--- src/rtl/superh16_sched_alloc_ctrl.sv ---
// superh16_sched_alloc_ctrl
// Steers each renamed group into scheduler bank slots and keeps a free-entry
// credit counter per bank. The starting bank rotates round-robin. A group is
// placed whole or not at all; if any valid request cannot be placed, rename
// is back-pressured.
//
// Ports:
//   clk, rst_n         clock, asynchronous active-low reset
//   alloc_req          per-request valid from rename (may be sparse)
//   alloc_ready        whole group accepted this cycle (combinational)
//   alloc_bank/slot    destination bank / slot per request (0 when not fired)
//   bank_alloc_valid   per bank-slot write enable, qualified by alloc_ready
//   bank_alloc_src     request index feeding each bank slot
//   bank_release_cnt   entries freed per bank this cycle
//   flush              full scheduler flush; banks empty next cycle
//   bank_credit        registered free-entry count per bank
//   credit_err         sticky credit overflow/underflow flag
//   stall_count        saturating count of back-pressured cycles
module superh16_sched_alloc_ctrl #(
  parameter  int unsigned NUM_BANKS      = 3,
  parameter  int unsigned BANK_ENTRIES   = 64,
  parameter  int unsigned SLOTS_PER_BANK = 4,
  parameter  int unsigned ALLOC_WIDTH    = 12,
  localparam int unsigned BANK_BITS      = $clog2(NUM_BANKS),
  localparam int unsigned SLOT_BITS      = $clog2(SLOTS_PER_BANK),
  localparam int unsigned IDX_BITS       = $clog2(ALLOC_WIDTH),
  localparam int unsigned CRED_BITS      = $clog2(BANK_ENTRIES + 1),
  localparam int unsigned REL_BITS       = SLOT_BITS + 1
) (
  input  logic                                           clk,
  input  logic                                           rst_n,
  input  logic [ALLOC_WIDTH-1:0]                         alloc_req,
  output logic                                           alloc_ready,
  output logic [ALLOC_WIDTH*BANK_BITS-1:0]               alloc_bank,
  output logic [ALLOC_WIDTH*SLOT_BITS-1:0]               alloc_slot,
  output logic [NUM_BANKS*SLOTS_PER_BANK-1:0]            bank_alloc_valid,
  output logic [NUM_BANKS*SLOTS_PER_BANK*IDX_BITS-1:0]   bank_alloc_src,
  input  logic [NUM_BANKS*REL_BITS-1:0]                  bank_release_cnt,
  input  logic                                           flush,
  output logic [NUM_BANKS*CRED_BITS-1:0]                 bank_credit,
  output logic                                           credit_err,
  output logic [31:0]                                    stall_count
);

  localparam int unsigned SUM_BITS = CRED_BITS + 1;
  localparam logic signed [SUM_BITS-1:0] ENTRIES_S = SUM_BITS'(BANK_ENTRIES);

  logic [CRED_BITS-1:0]       r_credit [NUM_BANKS];
  logic [BANK_BITS-1:0]       r_rr_ptr;
  logic                       r_credit_err;
  logic [31:0]                r_stall_count;

  logic [BANK_BITS-1:0]       w_req_bank [ALLOC_WIDTH];
  logic [SLOT_BITS-1:0]       w_req_slot [ALLOC_WIDTH];
  logic [ALLOC_WIDTH-1:0]     w_req_placed;
  logic                       w_ready;
  logic [REL_BITS-1:0]        w_alloc_cnt [NUM_BANKS];
  logic signed [SUM_BITS-1:0] w_sum [NUM_BANKS];
  logic [CRED_BITS-1:0]       w_credit_nxt [NUM_BANKS];
  logic                       w_cred_viol;

  // Place the r-th valid request into the visited bank whose cumulative
  // capacity window [base, base+cap) contains r; cap = min(slots, credit).
  always_comb begin
    int unsigned rank;
    int unsigned base;
    int unsigned cap;
    int unsigned b;
    logic        found;
    rank         = 0;
    base         = 0;
    cap          = 0;
    b            = 0;
    found        = 1'b0;
    w_req_placed = '0;
    for (int unsigned i = 0; i < ALLOC_WIDTH; i++) begin
      w_req_bank[i] = '0;
      w_req_slot[i] = '0;
    end
    for (int unsigned i = 0; i < ALLOC_WIDTH; i++) begin
      if (alloc_req[i]) begin
        base  = 0;
        found = 1'b0;
        for (int unsigned k = 0; k < NUM_BANKS; k++) begin
          b   = (32'(r_rr_ptr) + k) % NUM_BANKS;
          cap = (32'(r_credit[b]) < SLOTS_PER_BANK) ? 32'(r_credit[b]) : SLOTS_PER_BANK;
          if (!found && (rank >= base) && (rank < base + cap)) begin
            w_req_bank[i]   = BANK_BITS'(b);
            w_req_slot[i]   = SLOT_BITS'(rank - base);
            w_req_placed[i] = 1'b1;
            found           = 1'b1;
          end
          base = base + cap;
        end
        rank = rank + 1;
      end
    end
  end

  // Ready only when every valid request found a slot; forced low in reset.
  assign w_ready     = rst_n & ~flush & (&(~alloc_req | w_req_placed));
  assign alloc_ready = w_ready;

  // Steering outputs, all zero unless the group fires.
  always_comb begin
    alloc_bank       = '0;
    alloc_slot       = '0;
    bank_alloc_valid = '0;
    bank_alloc_src   = '0;
    if (w_ready) begin
      for (int unsigned i = 0; i < ALLOC_WIDTH; i++) begin
        if (alloc_req[i]) begin
          alloc_bank[i*BANK_BITS +: BANK_BITS] = w_req_bank[i];
          alloc_slot[i*SLOT_BITS +: SLOT_BITS] = w_req_slot[i];
          bank_alloc_valid[32'(w_req_bank[i])*SLOTS_PER_BANK + 32'(w_req_slot[i])] = 1'b1;
          bank_alloc_src[(32'(w_req_bank[i])*SLOTS_PER_BANK + 32'(w_req_slot[i]))*IDX_BITS +: IDX_BITS] =
            IDX_BITS'(i);
        end
      end
    end
  end

  // Fired slots per bank.
  always_comb begin
    for (int unsigned b = 0; b < NUM_BANKS; b++) begin
      w_alloc_cnt[b] = '0;
      for (int unsigned s = 0; s < SLOTS_PER_BANK; s++) begin
        w_alloc_cnt[b] = w_alloc_cnt[b] + REL_BITS'(bank_alloc_valid[b*SLOTS_PER_BANK + s]);
      end
    end
  end

  // Net credit update with clamping; any clamp flags a credit violation.
  always_comb begin
    w_cred_viol = 1'b0;
    for (int unsigned b = 0; b < NUM_BANKS; b++) begin
      w_sum[b] = $signed({1'b0, r_credit[b]})
               - $signed(SUM_BITS'(w_alloc_cnt[b]))
               + $signed(SUM_BITS'(bank_release_cnt[b*REL_BITS +: REL_BITS]));
      w_credit_nxt[b] = CRED_BITS'($unsigned(w_sum[b]));
      if (w_sum[b][SUM_BITS-1]) begin
        w_credit_nxt[b] = '0;
        w_cred_viol     = 1'b1;
      end else if (w_sum[b] > ENTRIES_S) begin
        w_credit_nxt[b] = CRED_BITS'(BANK_ENTRIES);
        w_cred_viol     = 1'b1;
      end
    end
  end

  // State: flush restores credits and pointer but leaves error/stall intact.
  always_ff @(posedge clk or negedge rst_n) begin
    if (!rst_n) begin
      for (int unsigned b = 0; b < NUM_BANKS; b++) begin
        r_credit[b] <= CRED_BITS'(BANK_ENTRIES);
      end
      r_rr_ptr      <= '0;
      r_credit_err  <= 1'b0;
      r_stall_count <= '0;
    end else begin
      if (flush) begin
        for (int unsigned b = 0; b < NUM_BANKS; b++) begin
          r_credit[b] <= CRED_BITS'(BANK_ENTRIES);
        end
        r_rr_ptr <= '0;
      end else begin
        for (int unsigned b = 0; b < NUM_BANKS; b++) begin
          r_credit[b] <= w_credit_nxt[b];
        end
        if (w_ready && (|alloc_req)) begin
          r_rr_ptr <= (r_rr_ptr == BANK_BITS'(NUM_BANKS - 1)) ? '0 : r_rr_ptr + BANK_BITS'(1);
        end
        if (w_cred_viol) begin
          r_credit_err <= 1'b1;
        end
        if ((|alloc_req) && !w_ready && (r_stall_count != 32'hFFFF_FFFF)) begin
          r_stall_count <= r_stall_count + 32'd1;
        end
      end
    end
  end

  always_comb begin
    for (int unsigned b = 0; b < NUM_BANKS; b++) begin
      bank_credit[b*CRED_BITS +: CRED_BITS] = r_credit[b];
    end
  end

  assign credit_err  = r_credit_err;
  assign stall_count = r_stall_count;

endmodule

--- config.mk ---
export PLATFORM = ihp-sg13g2
export DESIGN_NAME = superh16_sched_alloc_ctrl
export DESIGN_NICKNAME = d
export VERILOG_FILES = /design/src/rtl/superh16_sched_alloc_ctrl.sv
export SDC_FILE = /design/constraint.sdc
export NUM_CORES = 1
export LEC_CHECK = 0
export ABC_AREA = 1
export BUFFER_PORTS_ARGS = -buffer_cell sg13g2_buf_2
export CORE_MARGIN = 20
export CORE_UTILIZATION = 55
export DETAILED_ROUTE_END_ITERATION = 7
export PLACE_DENSITY = 0.84
export SLEW_MARGIN = 10
export SYNTH_ARGS = -nofsm -noshare
export SYNTH_HDL_FRONTEND = slang
export SYNTH_SLANG_ARGS = --single-unit
--- constraint.sdc ---
create_clock -name clk -period 4.78 [get_ports clk]
set_clock_uncertainty 0.2 [all_clocks]
set_input_delay 0.478 -clock clk [delete_from_list [all_inputs] [get_ports clk]]
set_output_delay 0.478 -clock clk [all_outputs]
set_load 0.1 [all_outputs]
==> results of run 1 <==
-- what timing repair did --
action	in CTS	in global routing
setup endpoints to repair	81	159
setup buffers	226	122
pin swaps	135	154
gates resized for setup	199	238
-- cell usage after synthesis (all sizes together) --
cell type,n
or2,2
buf,107
nor2,326
a21o,8
nor2b,53
nand4,15
inv,244
nand3b,8
nor3,44
a22oi,51
and4,1
tielo,1
nand3,114
o21ai,68
xor2,27
and2,9
nand2b,39
and3,10
nor4,10
dfrbpq,56
a21oi,122
nand2,438
xnor2,88
a221oi,3
-- layout make-up --
class | count | area (um2) | share of cell area, %
multi-input cells | 1436 | 14400 | 46.6
repair buffers | 970 | 11900 | 38.7
flip-flops and latches | 56 | 2760 | 8.96
inverters | 244 | 1490 | 4.82
clock buffers | 16 | 263 | 0.854
tie cells | 3 | 21.8 | 0.0707
-- worst reg2reg max path, delay by kind of cell, from the launching register on --
| kind | cells | stage delay [ns] |
|---|---|---|
| xor gates and xnor gates | 4 | 0.90 |
| and+or+nand+nor | 23 | 2.85 |
| DFF | 1 | 0.23 |
| AOI/OAI and AO/OA | 6 | 0.83 |
| buffers and inverters | 11 | 1.41 |
-- routing by layer --
metal	track usage, %	vias up	wire, um
Metal1	-	7574	-
Metal2	57.8	9689	39700
Metal4	20.2	1605	38200
Metal5	0.110	-	6950
Metal3	30.3	4151	36500
-- kinds of logic (layout without fill, tap and decap cells) --
| kind of cell | after synthesis | count (layout) |
|---|---|---|
| AND/OR/NAND/NOR | 1069 | 1069 |
| buffers and inverters | 351 | 1230 |
| AO/OA/AOI/OAI | 252 | 252 |
| XOR/XNOR | 115 | 115 |
| flip-flops | 56 | 56 |
| other | 1 | 3 |
-- registers in the layout (all words and copies together), names as in the netlist --
register,count
r_rr_ptr,2
bank_credit,21
stall_count,32
credit_err,1
-- power by group --
group          total [uW]  switching, uW  internal (uW)
Clock                 315            158            156
Sequential            886            102            784
Combinational       12400           8010           4370
-- final timing paths --
check                               start  slack, ns               to  cells past startpoint
min                        stall_count[4]       0.11   stall_count[4]                      1
min in group asynchronous           rst_n       0.58   stall_count[9]                      2
min reg2reg                stall_count[4]       0.11   stall_count[4]                      1
max                           r_rr_ptr[1]      -1.81  bank_credit[16]                     44
max reg2reg                   r_rr_ptr[1]      -1.81  bank_credit[16]                     44
max in group asynchronous           rst_n       2.73   bank_credit[3]                      5
-- metrics by stage --
stage          TNS (ns)  util, %
6_report         -93.29     94.8
5_1_grt          -82.39     94.8
4_1_cts           -4.62     90.2
3_5_place_dp     -14.67     82.0
3_3_place_gp      -1.41     82.0
2_1_floorplan     -1.73        -
==> flow_metrics.tcl, run 1 <==
set metrics [dict create \
    cts-root-buf "buf_8" \
    synth-simple-area-share_pct 48.7 \
    io_buffer_count 183 \
    antenna_found_initial 0 \
    cp_max_fo 7 \
    synth_area_leaders "dfrbpq_1 (15%), nand2_1 (13%), nor2_1 (12%)" \
    hp-class "flop to flop" \
    dr.pass1.iters 8 \
    yosysTopAreaCell "dfrbpq_1" \
    cp_top_family "simple AND/OR/NAND/NOR gates" \
    die_x_um 223 \
    yosys_warnings 1 \
    synthMuxAreaShare_pct 0 \
    setup_viol 147 \
    worst_path_most_repeated_cell "nand2_2" \
    p_total_uw 13600 \
    cp-end-kind "flop" \
    cts_tree "built" \
    cp-start-kind "flop" \
    initial_core_util_pct 56.9 \
    max_stage_delay_ns 0.27 \
    grt_pass1_wl_mm 145 \
    syn_avg_cell_area_um2 10.0 \
    fin_cells 2725 \
    tightest_slew_ns 0.713 \
    h-tree-depth 3 \
    cts_buffers 9 \
    areaGrowthSynthToFinish_pct 66.6 \
    gr-total-overflow 0 \
    num_io_pins 187 \
    status "complete, but fails checks" \
    die_area_mm2 0.0499 \
    critical_path_required_ns 4.63 \
    yosysTopAreaCellShare_pct 14.8 \
    stdcell_area_mm2 0.0308 \
    clock_latency_ns 0.21 \
    slowest_stage "xor2_1" \
    fill_cells 483 \
    finalHoldWorstSlack_ns 0.106 \
    setup_slack_ns -1.81 \
    grt_pass1_vias 18395 \
    gr-usage-all-layers_pct 25.7 \
    max_slew_margin_pct 71.6 \
    die_h_um 223 \
    drv_fanout 0 \
    drive_above_1_share_pct 30.6 \
    min_period_ns 6.59 \
    drc_errors 597 \
    fp.coreArea_mm2 0.0325 \
    dpl_worst_slack_ns -0.878 \
    arrival_ns 6.44 \
    synth_seq_cells 56 \
    violations "design-rule violations, negative setup slack" \
    hold_viol 0 \
    n_tap_cell 0 \
    antenna_cells 0 \
    grt_max_degree 9 \
    mostFrequentLayoutCell "buf_1" \
    cts_hold_buf 0 \
    maxCapViolCount 0 \
    nets 2744 \
    synth_comb_area_leader "simple AND/OR/NAND/NOR gates" \
    placed_area_mm2 0.0266 \
    drt-total-wl_mm 121 \
    finalCritPeriodShare_pct 138 \
    dp_hpwl_mm 62.9 \
    maxClockFrequency_ghz 0.152 \
    dp.cells 2421 \
    slew_viol_final 0 \
    vias 23019 \
    rsz0062_at_grt "yes" \
    clk_pin_slew_worst_paths_ns 0.05 \
    p_leak_uw 0.583 \
    synth-seq-area-share_pct 14.8 \
    wire_per_inst_um 44.5 \
    final_cell_mix "buf_1 (656), nand2_1 (238), nand2_2 (200)" \
    power.density_mw_per_mm2 441 \
    cp_num_buf_inv 11 \
    synth_xor_area_share_pct 9.03 \
    place.gp.congestion 0.660 \
    antenna_left 0 \
    synth_compound_area_share_pct 13.4 \
    syn_area_mm2 0.0185 \
    cts_sinks 56 \
    syn-instance-count 1844 \
    initialDrtViolationCount 6084 \
    ys_types 37 \
    critPathKind "flop to flop" \
    vias_per_cell 8.45 \
    clockBufferDepth 2 \
    rows 47 \
    ir_worst_vdd_v 0.0121 \
]
Power figures use the tool's default switching activity.
==> run 2, diff against run 1 <==
--- a/config.mk
+++ b/config.mk
@@ -6,7 +6,7 @@
 export NUM_CORES = 1
 export LEC_CHECK = 0
 export ABC_AREA = 1
-export BUFFER_PORTS_ARGS = -buffer_cell sg13g2_buf_2
+export BUFFER_PORTS_ARGS = -buffer_cell sg13g2_buf_1
 export CORE_MARGIN = 20
 export CORE_UTILIZATION = 55
 export DETAILED_ROUTE_END_ITERATION = 7
==> flow_metrics.tcl, run 2 (synthesis gave the netlist of run 1 again) <==
set metrics [dict create \
    busiest_layer "Metal2" \
    wire_per_inst_um 41.1 \
    maxCapViolCount 0 \
    initialDrtViolationCount 5454 \
    p_leak_uw 0.588 \
    setup-tns-final_ns -71.46 \
    ir_worst_vdd_v 0.0105 \
    grt_pass1_wl_mm 139 \
    clock_latency_ns 0.21 \
    die_x_um 223 \
    grt_use_metal3_pct 29.4 \
    mostFrequentLayoutCell "buf_1" \
    cts_buffers 9 \
    nets 2847 \
    cp-start-kind "flop" \
    cts_hold_buf 0 \
    violations "design-rule violations, negative setup slack" \
    antenna_left 0 \
    status "complete, but fails checks" \
    drive_above_1_share_pct 27.3 \
    final_cell_mix "buf_1 (829), nand2_1 (235), nand2_2 (203)" \
    cts_sinks 56 \
    critPathKind "flop to flop" \
    place.gp.congestion 0.617 \
    largest_reg_flops 32 \
    worst_path_most_repeated_cell "nand2_2" \
    antenna_found_initial 0 \
    max_stage_delay_ns 0.25 \
    drt-total-wl_mm 116 \
    areaGrowthSynthToFinish_pct 58.2 \
    setup_slack_ns -1.61 \
    initial_core_util_pct 56.9 \
    drc_errors 438 \
    grt_pass1_vias 18319 \
    max_slew_margin_pct 75.7 \
    cts-root-buf "buf_8" \
    hold_viol 0 \
    vias_per_cell 8.20 \
    cp-end-kind "flop" \
    slowest_stage "dfrbpq_1" \
    maxClockFrequency_ghz 0.156 \
    finalCritPeriodShare_pct 134 \
    fp.coreArea_mm2 0.0325 \
    metal2_usage_pct 55.3 \
    die_h_um 223 \
    critical_path_required_ns 4.61 \
    dp_hpwl_mm 57.3 \
    slew_viol_final 0 \
    rsz0062_at_grt "yes" \
    hp-class "flop to flop" \
    clockBufferDepth 2 \
    num_io_pins 187 \
    use_metal4_pct 18.5 \
    min_period_ns 6.39 \
    gr-total-overflow 0 \
    cp_max_fo 8 \
    clk_pin_slew_worst_paths_ns 0.05 \
    cts_tree "built" \
    rows 47 \
    drv_fanout 0 \
    dr.pass1.iters 8 \
    n_tap_cell 0 \
    finalHoldWorstSlack_ns 0.0979 \
    arrival_ns 6.22 \
    antenna_cells 0 \
    vias 23185 \
    power.density_mw_per_mm2 449 \
    die_area_mm2 0.0499 \
    setup_viol 136 \
    gr-usage-all-layers_pct 24.6 \
    h-tree-depth 3 \
    io_buffer_count 183 \
    tightest_slew_ns 0.608 \
    grt_max_degree 9 \
]
-- run 2: changes by cell type in the layout (fill, tap and decap cells not counted), moves of 7 or more --
cell | previous run | this run
buf_1 | 656 | 829
buf_16 | 108 | 7
buf_2 | 176 | 101
buf_4 | 17 | 24
buf_8 | 29 | 128
inv_2 | 39 | 46
-- run 2: worst paths after layout --
path,from,endpoint,slack (ns),depth (start not counted)
worst max-delay path,r_rr_ptr[1],bank_credit[15],-1.61,46
worst min-delay path,stall_count[21],stall_count[21],0.1,1
worst max register to register,r_rr_ptr[1],bank_credit[15],-1.61,46
worst min register to register,stall_count[21],stall_count[21],0.1,1
max in group asynchronous,rst_n,bank_credit[1],2.90,4
min in group asynchronous,rst_n,stall_count[13],0.36,1
-- run 2: metrics by stage --
stage / instances / power (uW) / util, % / area, um2 / setup slack, ns
global route: 2828 / 13100 / 90.0 / 29300 / -1.52
finish: 2828 / 13100 / 90.0 / 29300 / -1.61
detailed placement: 2478 / 8870 / 75.8 / 24600 / -0.605
CTS: 2745 / 10300 / 84.6 / 27500 / -0.0912
global placement: 2478 / 8460 / 75.8 / 24600 / -0.186
floorplan: 1846 / 5850 / - / 18700 / -0.219
-- run 2: metal layers --
metal | routed length (um) | part of all wire (%)
Metal5 | 6640 | 5.7
Metal3 | 35300 | 30
Metal2 | 36400 | 31
Metal4 | 37900 | 33
-- run 2: layout make-up --
cell class                 count  area [um2]
clock buffer                  16         263
fill                         693        3240
inverter                     244        1480
multi-input combinational   1436       14400
sequential                    56        2750
tie                            3        21.8
timing repair buffer        1073       10400
-- run 2: report_power, final --
part	internal, uW	switching, uW
Combinational	4080	7860
Clock	156	154
Sequential	783	94.6
Total	5020	8100
-- run 2: what timing repair did --
item,CTS,global route
endpoints found under the setup margin,42,158
setup buffers,255,152
resized for setup,192,260
pin swaps,121,169
endpoints found under the hold margin,0,0
gates cloned,0,0
-- run 2: critical path: cells and delay by family (launching register included) --
family,cells,cell delay [ns]
simple gates,28,3.11
buf+inv,13,1.79
xor+xnor,1,0.25
flops,1,0.25
compound gates,4,0.51
